<file path="src/rtl/u21_pkg.sv">
// u21_pkg: shared definitions for the u21 wiring sequencer.
//   W_O/W_I/W_A/W_B : legal wiring codes (bit 2 clear)
//   WW, NPIN, FW    : code width, pins per cell, truth-table width
//   state_t         : sequencer state encoding
package u21_pkg;

  localparam logic [2:0] W_O = 3'd0;
  localparam logic [2:0] W_I = 3'd1;
  localparam logic [2:0] W_A = 3'd2;
  localparam logic [2:0] W_B = 3'd3;

  localparam int WW   = 3;
  localparam int NPIN = 4;
  localparam int FW   = 4;

  typedef enum logic [1:0] {
    ST_IDLE   = 2'd0,
    ST_SETTLE = 2'd1,
    ST_DONE   = 2'd2
  } state_t;

endpackage

</file>
<file path="src/rtl/u21_settle_timer.sv">
// u21_settle_timer: loadable down-counter that paces reference sampling.
//   clk, rst_n : clock, async active-low reset (count clears to 0)
//   load       : reload with LATENCY-1 (has priority over dec)
//   dec        : count down by one, saturating at zero
//   zero       : count is zero, i.e. the reference output has settled
module u21_settle_timer #(
  parameter int LATENCY = 2
) (
  input  logic clk,
  input  logic rst_n,
  input  logic load,
  input  logic dec,
  output logic zero
);

  localparam int CW = (LATENCY > 1) ? $clog2(LATENCY) : 1;

  logic [CW-1:0] cnt;

  always_ff @(posedge clk or negedge rst_n) begin
    if (!rst_n) begin
      cnt <= '0;
    end else if (load) begin
      cnt <= CW'(LATENCY - 1);
    end else if (dec && (cnt != '0)) begin
      cnt <= cnt - CW'(1);
    end
  end

  assign zero = (cnt == '0);

endmodule

</file>
<file path="src/rtl/u21_wiring_seq.sv">
// u21_wiring_seq: walks the u21_ref query port over every pin for one truth
// table and returns the packed wiring word.
//   clk, rst_n          : clock, async active-low reset
//   req_valid/ready/func: job request (accepted only in IDLE)
//   ref_func, ref_pin   : query drive to u21_ref (func held for the whole job)
//   ref_wiring          : registered code returned by u21_ref
//   rsp_valid/ready     : response handshake
//   rsp_wiring          : code for pin p at [WW*p +: WW]
//   rsp_func, rsp_err   : echoed func; any captured code had bit 2 set
//
// state     | meaning
// ----------+-----------------------------------------------------------
// ST_IDLE   | waiting for a request, req_ready high
// ST_SETTLE | timer running for ref_pin; sample when it reaches zero
// ST_DONE   | response held on rsp_* until the consumer takes it
module u21_wiring_seq #(
  parameter int LATENCY = 2,
  parameter int NPIN    = 4,
  parameter int WW      = 3,
  localparam int PW     = (NPIN > 1) ? $clog2(NPIN) : 1
) (
  input  logic                   clk,
  input  logic                   rst_n,
  input  logic                   req_valid,
  output logic                   req_ready,
  input  logic [u21_pkg::FW-1:0] req_func,
  output logic [u21_pkg::FW-1:0] ref_func,
  output logic [PW-1:0]          ref_pin,
  input  logic [WW-1:0]          ref_wiring,
  output logic                   rsp_valid,
  input  logic                   rsp_ready,
  output logic [NPIN*WW-1:0]     rsp_wiring,
  output logic [u21_pkg::FW-1:0] rsp_func,
  output logic                   rsp_err
);

  import u21_pkg::*;

  state_t              state;
  logic [NPIN*WW-1:0]  acc;
  logic [NPIN*WW-1:0]  acc_nxt;
  logic                err;
  logic                err_nxt;
  logic                last_pin;
  logic                tmr_zero;
  logic                tmr_load;
  logic                tmr_dec;

  assign last_pin = (ref_pin == PW'(NPIN - 1));

  // Accumulator with the current sample merged in, so the final pin's code
  // lands in the response in the same edge it is captured.
  always_comb begin
    acc_nxt = acc;
    acc_nxt[int'(ref_pin)*WW +: WW] = ref_wiring;
    err_nxt = err | ref_wiring[WW-1];
  end

  assign tmr_load = ((state == ST_IDLE) && req_valid && req_ready) ||
                    ((state == ST_SETTLE) && tmr_zero && !last_pin);
  assign tmr_dec  = (state == ST_SETTLE) && !tmr_zero;

  u21_settle_timer #(.LATENCY(LATENCY)) u_timer (
    .clk   (clk),
    .rst_n (rst_n),
    .load  (tmr_load),
    .dec   (tmr_dec),
    .zero  (tmr_zero)
  );

  always_ff @(posedge clk or negedge rst_n) begin
    if (!rst_n) begin
      state      <= ST_IDLE;
      req_ready  <= 1'b1;
      ref_func   <= '0;
      ref_pin    <= '0;
      acc        <= '0;
      err        <= 1'b0;
      rsp_valid  <= 1'b0;
      rsp_wiring <= '0;
      rsp_func   <= '0;
      rsp_err    <= 1'b0;
    end else begin
      case (state)
        ST_IDLE: begin
          if (req_valid && req_ready) begin
            ref_func  <= req_func;
            ref_pin   <= '0;
            acc       <= '0;
            err       <= 1'b0;
            req_ready <= 1'b0;
            state     <= ST_SETTLE;
          end
        end
        ST_SETTLE: begin
          if (tmr_zero) begin
            acc <= acc_nxt;
            err <= err_nxt;
            if (last_pin) begin
              rsp_wiring <= acc_nxt;
              rsp_func   <= ref_func;
              rsp_err    <= err_nxt;
              rsp_valid  <= 1'b1;
              state      <= ST_DONE;
            end else begin
              ref_pin <= ref_pin + PW'(1);
            end
          end
        end
        ST_DONE: begin
          // Retirement and the next acceptance never share a cycle.
          if (rsp_ready) begin
            rsp_valid <= 1'b0;
            req_ready <= 1'b1;
            state     <= ST_IDLE;
          end
        end
        default: begin
          state     <= ST_IDLE;
          req_ready <= 1'b1;
          rsp_valid <= 1'b0;
        end
      endcase
    end
  end

endmodule

</file>
<file path="config.mk">
export PLATFORM = ihp-sg13g2
export DESIGN_NAME = u21_wiring_seq
export DESIGN_NICKNAME = d
export VERILOG_FILES = /design/src/rtl/u21_pkg.sv /design/src/rtl/u21_settle_timer.sv /design/src/rtl/u21_wiring_seq.sv
export SDC_FILE = /design/constraint.sdc
export NUM_CORES = 1
export LEC_CHECK = 0
export BUFFER_PORTS_ARGS = -buffer_cell sg13g2_buf_4
export CAP_MARGIN = 20
export CORE_UTILIZATION = 55
export CTS_CLUSTER_DIAMETER = 30
export DETAILED_ROUTE_END_ITERATION = 8
export GPL_TIMING_DRIVEN = 0
export PLACE_DENSITY = 0.82
export SYNTH_ARGS = -nofsm -noshare
export SYNTH_HDL_FRONTEND = slang
export SYNTH_SLANG_ARGS = --single-unit
</file>
<file path="constraint.sdc">
create_clock -name clk -period 1.3 [get_ports clk]
set_clock_uncertainty 0.1 [all_clocks]
set_input_delay 0.325 -clock clk [delete_from_list [all_inputs] [get_ports clk]]
set_output_delay 0.325 -clock clk [all_outputs]
set_load 0.02 [all_outputs]
</file>
## Yosys cells after proc, flatten, opt, wreduce, memory -nomap -nowiden

Index checks and enable logic that the tools add are counted.

| storage, ports and cells | value |
|---|---|
| bits of input ports | 11 |
| word-level logic and storage cells | 72 |
| output and inout bits | 25 |
| flip-flop bits (word level) | 41 |

| cells by class | value |
|---|---|
| multiplexer cells | 24 |
| bitwise operators | 4 |
| multipliers | 1 |
| reduce and logical (&&, ||, !) cells | 19 |
| equal/unequal tests | 8 |
| add/subtract/negate cells | 3 |
| shifts and indexed selects | 2 |

Operators with widths:

| cell | count |
|---|---|
| $neg A4 Y33 | 1 |
| $shift A3 B33 Y12 const A | 1 |
| $shiftx A3 B33 Y12 | 1 |
| $mux W12 | 2 |
| $pmux W12 S2 | 1 |
| $mux W2 | 7 |
| $bwmux W12 | 1 |
| $reduce_and A4 Y1 | 3 |
| $reduce_and A3 Y1 | 3 |
| $mux W1 | 8 |
| $ne A2 B2 Y1 const B | 4 |
| $logic_and A1 B1 Y1 | 7 |
| $pmux W1 S3 | 2 |
| $pmux W2 S3 | 1 |
| $eq A2 B2 Y1 const B | 2 |
| $mul A2 B2 Y4 const B | 1 |
| $pmux W2 S2 | 1 |
| $reduce_bool A2 Y1 | 2 |
| $not A1 Y1 | 3 |
| $add A2 B1 Y2 const B | 1 |
| $eq A2 B1 Y1 const B | 1 |
| $logic_not A2 Y1 | 1 |
| $ne A2 B1 Y1 const B | 1 |
| $pmux W1 S2 | 1 |
| 5 further kinds | 5 |

## Depth between registers and ports, before layout

Gate-level depths: netlist (run 1).

| logic depth | value |
|---|---|
| depth after elaboration | 6 |
| gate-level depth with buffers | 6 |
| mapped depth without buffers | 3 |

## Modules after synthesis

A second synthesis (run 1) with hierarchy kept.

| second synthesis, totals | value |
|---|---|
| cells, all modules | 156 |
| area total of the unflattened synthesis | 3260.4 um^2 |

By module, submodules not included:

| module | area each (um^2) | seq. area each (um^2) | instances | cells each |
|---|---|---|---|---|
| u21_wiring_seq | 3186.0 | 1812.6 | 1 | 152 |
| u21_settle_timer | 74.4 | 49.0 | 1 | 4 |

## Least setup slack after synthesis (run 1)

OpenSTA, ideal clock, no wires.

| timing | value |
|---|---|
| path type | reg2reg |
| start | reg ref_pin[0] |
| end | reg rsp_func[0] in the netlist's numbering |
| path slack | 199 ps |
| required time | 1078 ps |
| clock period less this slack | 1101 ps |
| arrival time | 879 ps |
| library setup time | 122 ps |
| buffers on the path | 3 |
| stages on the path, launching flop included | 7 |
| cell sequence | dfrbpq_1 -> buf_8 -> nand3b_1 -> nor2_2 -> buf_8 -> buf_16 -> mux2_1 |

| on the way | value |
|---|---|
| word-level cells in the longest chain between the ends | 2 |

Ends and longest elaborated chain:

| what | line | source |
|---|---|---|
| start, declared | u21_wiring_seq.sv:28 | `output logic [PW-1:0] ref_pin,` |
| start signal, assigned | u21_wiring_seq.sv:106 | `ref_pin <= ref_pin + PW'(1);` |
| $eq A2 B2 Y1 | u21_wiring_seq.sv:49 | `assign last_pin = (ref_pin == PW'(NPIN - 1));` |
| $reduce_and A3 Y1 (no line) | - |  |
| end signal, assigned | u21_wiring_seq.sv:101 | `rsp_func <= ref_func;` |
| end, declared | u21_wiring_seq.sv:33 | `output logic [u21_pkg::FW-1:0] rsp_func,` |

No other way between the ends.
A chain may end at the register's enable or synchronous reset.

## Final worst setup path (run 1)

| timing | value |
|---|---|
| start | reg ref_pin[1] |
| end | reg rsp_wiring[1] |

| on the way | value |
|---|---|
| word-level cells in the longest chain between the ends | 4 |
| elaborated cells between the ends (all ways) | 7 |
| classes of those cells | 1 x add/sub; 1 x mul; 1 x eq/ne; 2 x shift; 1 x mux; 1 x reduce/logical |

Ends and longest elaborated chain:

| what | line | source |
|---|---|---|
| $mul A2 B2 Y4 | u21_wiring_seq.sv:55 | `acc_nxt[int'(ref_pin)*WW +: WW] = ref_wiring;` |
| $neg A4 Y33 | u21_wiring_seq.sv:55 |  |
| $shiftx A3 B33 Y12 / $shift A3 B33 Y12 (equally long branches) | u21_wiring_seq.sv:55 |  |
| $bwmux W12 | u21_wiring_seq.sv:55 |  |
| end signal, assigned | u21_wiring_seq.sv:100 | `rsp_wiring <= acc_nxt;` |
| end, declared | u21_wiring_seq.sv:32 | `output logic [NPIN*WW-1:0] rsp_wiring,` |

Several ways; a longest one is shown, not always the timed one.

==> results.md, run 1 <==
- Chip Width: 113 um
- Routability cong.: 0.486
- CTS tree: built
- Post-synthesis xor/xnor area fraction: 0%
- Routed vias: 1,532
- Inserted Diodes: 0
- Max Cap Violations: 0
- Total power: 4.77 mW
- Post-synthesis compound-gate area fraction: 7.03%
- Worst EP required: 1310 ps
- Post-synthesis mux area share: 11.9%
- DPL Wire Length: 4760 um
- Critical Path Sink Type: register
- Post-synthesis simple-gate area fraction: 16.8%
- Root Buffer: buf_4
- Max frequency: 807 MHz
- Synthesized area: 3330 sq um
- Buffers on Ports: 35
- Post-route cell area: 4250 sq um
- Drt initial violations: 157
- GR Util Metal4: 0.191%
- Global-route wire length before repair: 10,200 um
- Final wirelength: 6430 um
- Via/cell ratio: 6.63
- Netlist cell types: 24
- Synth Instances: 161
- CTS clk-pin slew, worst paths: 50 ps
- Initial core utilization: 57.0%
- Post-CTS Hold Buffers: 0
- CP arrival: 1250 ps
- Placement row count: 20
- Leakage power: 140 nW
- Worst vdd ir: 11.4 mV
- Clock sinks: 38
- Max Slew Vio Count: 0
- Vias in the first global route: 1,596
- Yosys reg bits: 38
- Metal2 WL: 3390 um
- TritonCTS buffer count: 9
- Layout cell share with drive strength beyond 1: 31.2%
- Leading cell type in the layout, fill and taps excluded: buf_4
- Slew margin rel.: 89.8%
- GRT Util Overall: 7.45%
- Syn Nets: 172
- Metal3 Use GR: 10.2%
- Post-synthesis sequential area ratio: 55.9%
- Die Ht: 113 um
- Syn avg cell area: 20.7 sq um
- Most frequent cells in the layout: 44 x buf_4, 36 x dfrbpq_1, 23 x buf_1, 15 x nand4_1, 14 x inv_1
- Setup Slack @ Placement: -556 ps
- Routed wl Metal3: 2520 um
- Routed Antenna Nets: 0
- CP Max Fanout: 8
- Drt drc: 0
- Average wire per standard cell: 27.8 um
- Critical Path Start Type: register
- Largest family of logic cells by synthesized area: simple AND/OR/NAND/NOR gates
- Largest net degree at the start of global routing: 9
- Placed Area: 3960 sq um
- Taps Inserted: 0
- Hold slack: 188 ps
- Crit Path Class: register to register
- TritonRoute pass-1 iters: 4
- CTS H-Tree Depth: 3
- Max-fanout violation count: 0
- PwrDens: 1120 nW/um^2
- Status: finished clean
- Final Hold Vio Count: 0
- Top Usage Layer GRT: Metal2
- Minimum clock period: 1240 ps
- Core Region: 5840 sq um
- Global route overflow: 0
- Ys flop type: dfrbpq_1
- Initial antenna violation count: 0
- YS warnings: 1
- Routed wl Metal4: 524 um
- Die area: 12,700 sq um
- Final setup vio count: 0
- Grt Metal2 use: 20.8%
- Clock buffer depth: 2
- Number of nets in the layout: 242
- Area Growth Syn to Fin: 27.5%
- Ports: 36
- Clk Latency, worst-skew pair: 230 ps
- Min-Delay Path Class: primary input to register
- Worst-Margin Slew: 256 ps
- Worst setup margin: 61.3 ps
- Final period utilization: 95.3%
[final timing paths]
path	slack [ps]	cells past startpoint	startpoint	endpoint
min in group asynchronous	310	2	rst_n	rsp_wiring[7]$_DFFE_PN0P_
max reg2reg	60	8	ref_pin[1]$_DFFE_PN0P_	rsp_wiring[1]$_DFFE_PN0P_
min reg2reg	190	2	err$_DFFE_PN0P_	err$_DFFE_PN0P_
max	60	8	ref_pin[1]$_DFFE_PN0P_	rsp_wiring[1]$_DFFE_PN0P_
max in group asynchronous	490	3	rst_n	acc[4]$_DFFE_PN0P_
min	190	2	req_func[1]	ref_func[1]$_DFFE_PN0P_
[sequential cells by signal, indices dropped and copies added (netlist names), 2 cells and up]
signal	cells
rsp_func	4
acc	9
state	2
ref_func	4
ref_pin	2
rsp_wiring	12
[stage by stage]
stage                     TNS (ps)  std cells  util, %
after detailed placement     -6470        213     67.8
after CTS                        0        232     72.3
final                            0        231     72.7
after global placement           0        196     65.7
after global routing         -17.2        231     72.7
after floorplan                  0        161        -
[cells in the mapped netlist, drive strengths merged (5+ instances only)]
cell | count | area share, %
nand4 | 15 | 4.9
nand2 | 5 | 1.1
a221oi | 9 | 3.9
nand3b | 11 | 4.2
buf | 15 | 6.5
dfrbpq | 38 | 56
inv | 12 | 2.0
o21ai | 7 | 1.9
mux2 | 21 | 12
nor2b | 5 | 1.4
[per-layer routing]
layer   vias up  part of all wire [%]
Metal4        0                   8.1
Metal5        -                     0
Metal2      682                    53
Metal3       97                    39
Metal1      753                     -
[power by group]
group          switching, mW  internal, mW
registers              0.211          2.25
clock network          0.267         0.258
logic                  0.802         0.981
total                   1.28          3.49
[layout make-up]
type                    instances  area (sq um)
flip-flops and latches         38          1870
fillers                       235          1590
multi-input cells              96          1190
repair buffers                 60           795
plain buffers                  14           192
clock buffers                   9           131
inverters                      12          65.3
clock inverters                 2          10.9
[cells by family (layout without fill, tap and decap cells)]
kind of cell | count (synthesis) | count (layout)
simple gates | 55 | 55
flops | 38 | 38
compound gates | 20 | 20
mux | 21 | 21
buf+inv | 27 | 97
[repair_timing]
action	4_1_cts	5_1_grt
setup endpoints to repair	17	11
pin swaps	2	3
setup buffers	9	2
resized for setup	13	9
[critical path, stage by stage (launching register included)]
cell      delay [ps]
dfrbpq_2         200
buf_8             80
buf_8             70
nand3b_1         130
nor2_2           120
buf_8            120
buf_16            80
buf_8             80
mux2_1           150
Note: power is estimated with default switching activity, not from simulation.
==> inputs of run 2 (changes only) <==
--- a/config.mk
+++ b/config.mk
@@ -7,11 +7,12 @@
 export LEC_CHECK = 0
 export BUFFER_PORTS_ARGS = -buffer_cell sg13g2_buf_4
 export CAP_MARGIN = 20
-export CORE_UTILIZATION = 55
+export CORE_UTILIZATION = 56
+export CTS_BUF_LIST = sg13g2_buf_4 sg13g2_buf_8
 export CTS_CLUSTER_DIAMETER = 30
 export DETAILED_ROUTE_END_ITERATION = 8
 export GPL_TIMING_DRIVEN = 0
-export PLACE_DENSITY = 0.82
+export PLACE_DENSITY = 0.83
 export SYNTH_ARGS = -nofsm -noshare
 export SYNTH_HDL_FRONTEND = slang
 export SYNTH_SLANG_ARGS = --single-unit
==> run 2 against run 1 <==
Compared with the run above:
- cell area fell by 1.5%
- worst hold slack improved by 3.0 ps
- core utilization fell by 0.61 points
- sequential share of layout area rose by 0.69 points
- register-to-register slack improved by 30 ps
- routed wire length rose by 0.16%
- count of clock-buffer cells in the layout did not move
==> results.md, run 2 (synthesis results as in run 1) <==
- Core Util, Final: 72.1% (was 72.7%)
- Global route overflow: 0 (unchanged)
- Taps Inserted: 0 (unchanged)
- Post-CTS Hold Buffers: 0 (unchanged)
- R2r startpoint: u_timer.cnt$_DFFE_PN0P_ (was ref_pin[1]$_DFFE_PN0P_)
- Crit Path Class: register to register (unchanged)
- Core Region: 5810 sq um (was 5840 sq um)
- Routed vias: 1,480 (was 1,532)
- Drt initial violations: 178 (was 157)
- Worst setup margin: 90.1 ps (was 61.3 ps)
- Layout cell share with drive strength beyond 1: 28.7% (was 31.2%)
- TritonCTS buffer count: 9 (unchanged)
- Final setup vio count: 0 (unchanged)
- PwrDens: 1110 nW/um^2 (was 1120 nW/um^2)
- Most frequent cells in the layout: 44 x buf_4, 35 x dfrbpq_1, 29 x buf_1, 15 x nand4_1, 14 x inv_1 (was 44 x buf_4, 36 x dfrbpq_1, 23 x buf_1, 15 x nand4_1, 14 x inv_1)
- Ports: 36 (unchanged)
- Minimum clock period: 1210 ps (was 1240 ps)
- CTS H-Tree Depth: 3 (unchanged)
- Max Cap Violations: 0 (unchanged)
- Max FFs per register: 12 (unchanged)
- Sw Pwr: 1.27 mW (was 1.28 mW)
- Worst-Margin Slew: 242 ps (was 256 ps)
- Initial antenna violation count: 0 (unchanged)
- CP Max Fanout: 8 (unchanged)
- Largest net degree at the start of global routing: 9 (unchanged)
- Final Hold Vio Count: 0 (unchanged)
- GRT Util Overall: 7.93% (was 7.45%)
- Final period utilization: 93.1% (was 95.3%)
- Area of the multi-input gates: 1190 sq um (unchanged)
- Via/cell ratio: 6.43 (was 6.63)
- DPL Wire Length: 4970 um (was 4760 um)
- Sw Share: 27.2% (was 26.8%)
- Gate power share: 35.9% (was 37.4%)
- Max Slew Vio Count: 0 (unchanged)
- Clock sinks: 38 (unchanged)
- Reg area: 1870 sq um (about the same)
- Critical Path Start Type: register (unchanged)
- Area Growth Syn to Fin: 25.7% (was 27.5%)
- Routed Antenna Nets: 0 (unchanged)
- Critical Path Sink Type: register (unchanged)
- Largest regs: rsp_wiring x12, acc x9 (unchanged)
- RSZ-0062 raised after global routing: false
- Critical path's slowest cell: dfrbpq_2 (unchanged)
- Int Pwr: 3.40 mW (was 3.49 mW)
- Filler Cells Inserted: 242 (was 235)
- Max-fanout violation count: 0 (unchanged)
- Chip Width: 112 um (was 113 um)
- Sequential share of power: 53.1% (was 51.6%)
- Inserted Diodes: 0 (unchanged)
- Worst vdd ir: 7.36 mV (was 11.4 mV)
- Largest Register: rsp_wiring (unchanged)
- Drt drc: 0 (unchanged)
- Slew margin rel.: 90.3% (was 89.8%)
- Leakage power: 138 nW (was 140 nW)
- Crit-path most repeated cell: buf_8 (unchanged)
- Max frequency: 827 MHz (was 807 MHz)
- Setup tns final: 0 ps (unchanged)
- Die area: 12,600 sq um (was 12,700 sq um)
- Clock buffer depth: 2 (unchanged)
- Buffers on Ports: 35 (unchanged)
- TritonRoute pass-1 iters: 4 (unchanged)
- Clk Latency, worst-skew pair: 220 ps (was 230 ps)
- Min-Delay Path Class: primary input to register (unchanged)
- Status: finished clean (unchanged)
- CP cell instances: buf_8 > nand3b_1 > nor2_2 > buf_8 > buf_8 > buf_16 > buf_8 > mux2_1 (was buf_8 > buf_8 > nand3b_1 > nor2_2 > buf_8 > buf_16 > buf_8 > mux2_1)
- Final wirelength: 6440 um (was 6430 um)
- Root Buffer: buf_4 (unchanged)
- CTS clk-pin slew, worst paths: 40 ps (was 50 ps)
- Vias in the first global route: 1,601 (was 1,596)
- Average wire per standard cell: 28.0 um (was 27.8 um)
- Placement row count: 20 (unchanged)
- Leading cell type in the layout, fill and taps excluded: buf_4 (unchanged)
- Initial core utilization: 57.4% (was 57.0%)
- Clock Power Share: 11.0% (about the same)
- CP arrival: 1220 ps (was 1250 ps)
- Global-route wire length before repair: 10,600 um (was 10,200 um)
- Routability cong.: 0.486 (about the same)
- Placed Area: 3960 sq um (unchanged)
- Critical Path Max Stage Delay: 190 ps (was 200 ps)
- Min-delay src: req_func[1] (unchanged)
- CTS tree: built (unchanged)
- Post-route cell area: 4190 sq um (was 4250 sq um)
- Worst EP required: 1310 ps (about the same)
- Die Ht: 112 um (was 113 um)
- Number of nets in the layout: 241 (was 242)
- Worst Setup SP: u_timer.cnt$_DFFE_PN0P_ (was ref_pin[1]$_DFFE_PN0P_)
- Setup Slack @ Placement: -563 ps (was -556 ps)
[run 2: cell types whose count changed in the layout (fill, tap and decap cells not counted)]
cell / delta
buf_1: +6
buf_2: -4
buf_8: -3
dfrbpq_1: -1
dfrbpq_2: +1
[run 2: final timing paths]
check	end	slack (ps)	cells after the start
worst max-delay path	rsp_func[2]$_DFFE_PN0P_	90	8
worst min-delay path	ref_func[1]$_DFFE_PN0P_	190	2
worst max register to register	rsp_func[2]$_DFFE_PN0P_	90	8
worst min register to register	err$_DFFE_PN0P_	190	2
max in group asynchronous	acc[2]$_DFFE_PN0P_	470	3
min in group asynchronous	rsp_wiring[8]$_DFFE_PN0P_	340	2
[run 2: cell type report]
| class | instances | area share [%] |
|---|---|---|
| multi-input cells | 96 | 28.4 |
| flip-flops and latches | 38 | 44.6 |
| clock buffers | 9 | 3.12 |
| clock inverters | 2 | 0.260 |
| repair buffers | 60 | 18.0 |
| inverters | 12 | 1.56 |
| plain buffers | 13 | 4.03 |
[run 2: power groups by stage]
stage               combinational (mW)  clock [mW]  sequential [mW]
CTS                               1.68       0.534             2.48
global placement                  1.50           0             2.46
finish                            1.67       0.515             2.48
global route                      1.81       0.575             2.53
floorplan                        0.766           0             2.61
detailed placement                1.61           0             2.49
[run 2: metal layers]
metal	GRT usage [%]	wire length (um)	part of all wire [%]	up-vias
Metal2	20.7	3580	56	672
Metal4	0.308	269	4.2	0
Metal1	-	-	-	748
Metal5	0	0	0	-
Metal3	11.9	2590	40	60
[run 2: metrics by stage]
step | hold slack, ps | instances | total power [mW]
after floorplan | 159 | 161 | 3.38
after global placement | 174 | 196 | 3.95
after detailed placement | 182 | 213 | 4.10
after CTS | 177 | 233 | 4.69
after global routing | 168 | 230 | 4.91
final | 191 | 230 | 4.66
[run 2: worst max-delay path: cells and delay by family (launching register included)]
family / cells / cell delay [ps]
simple gates: 2 / 220
flops: 1 / 190
mux: 1 / 170
buf+inv: 5 / 410
[run 2: timing repair]
item,in CTS,in global routing
cloned,0,0
setup buffers,11,0
pin swaps,2,2
resized for setup,13,2
setup endpoints to repair,17,9
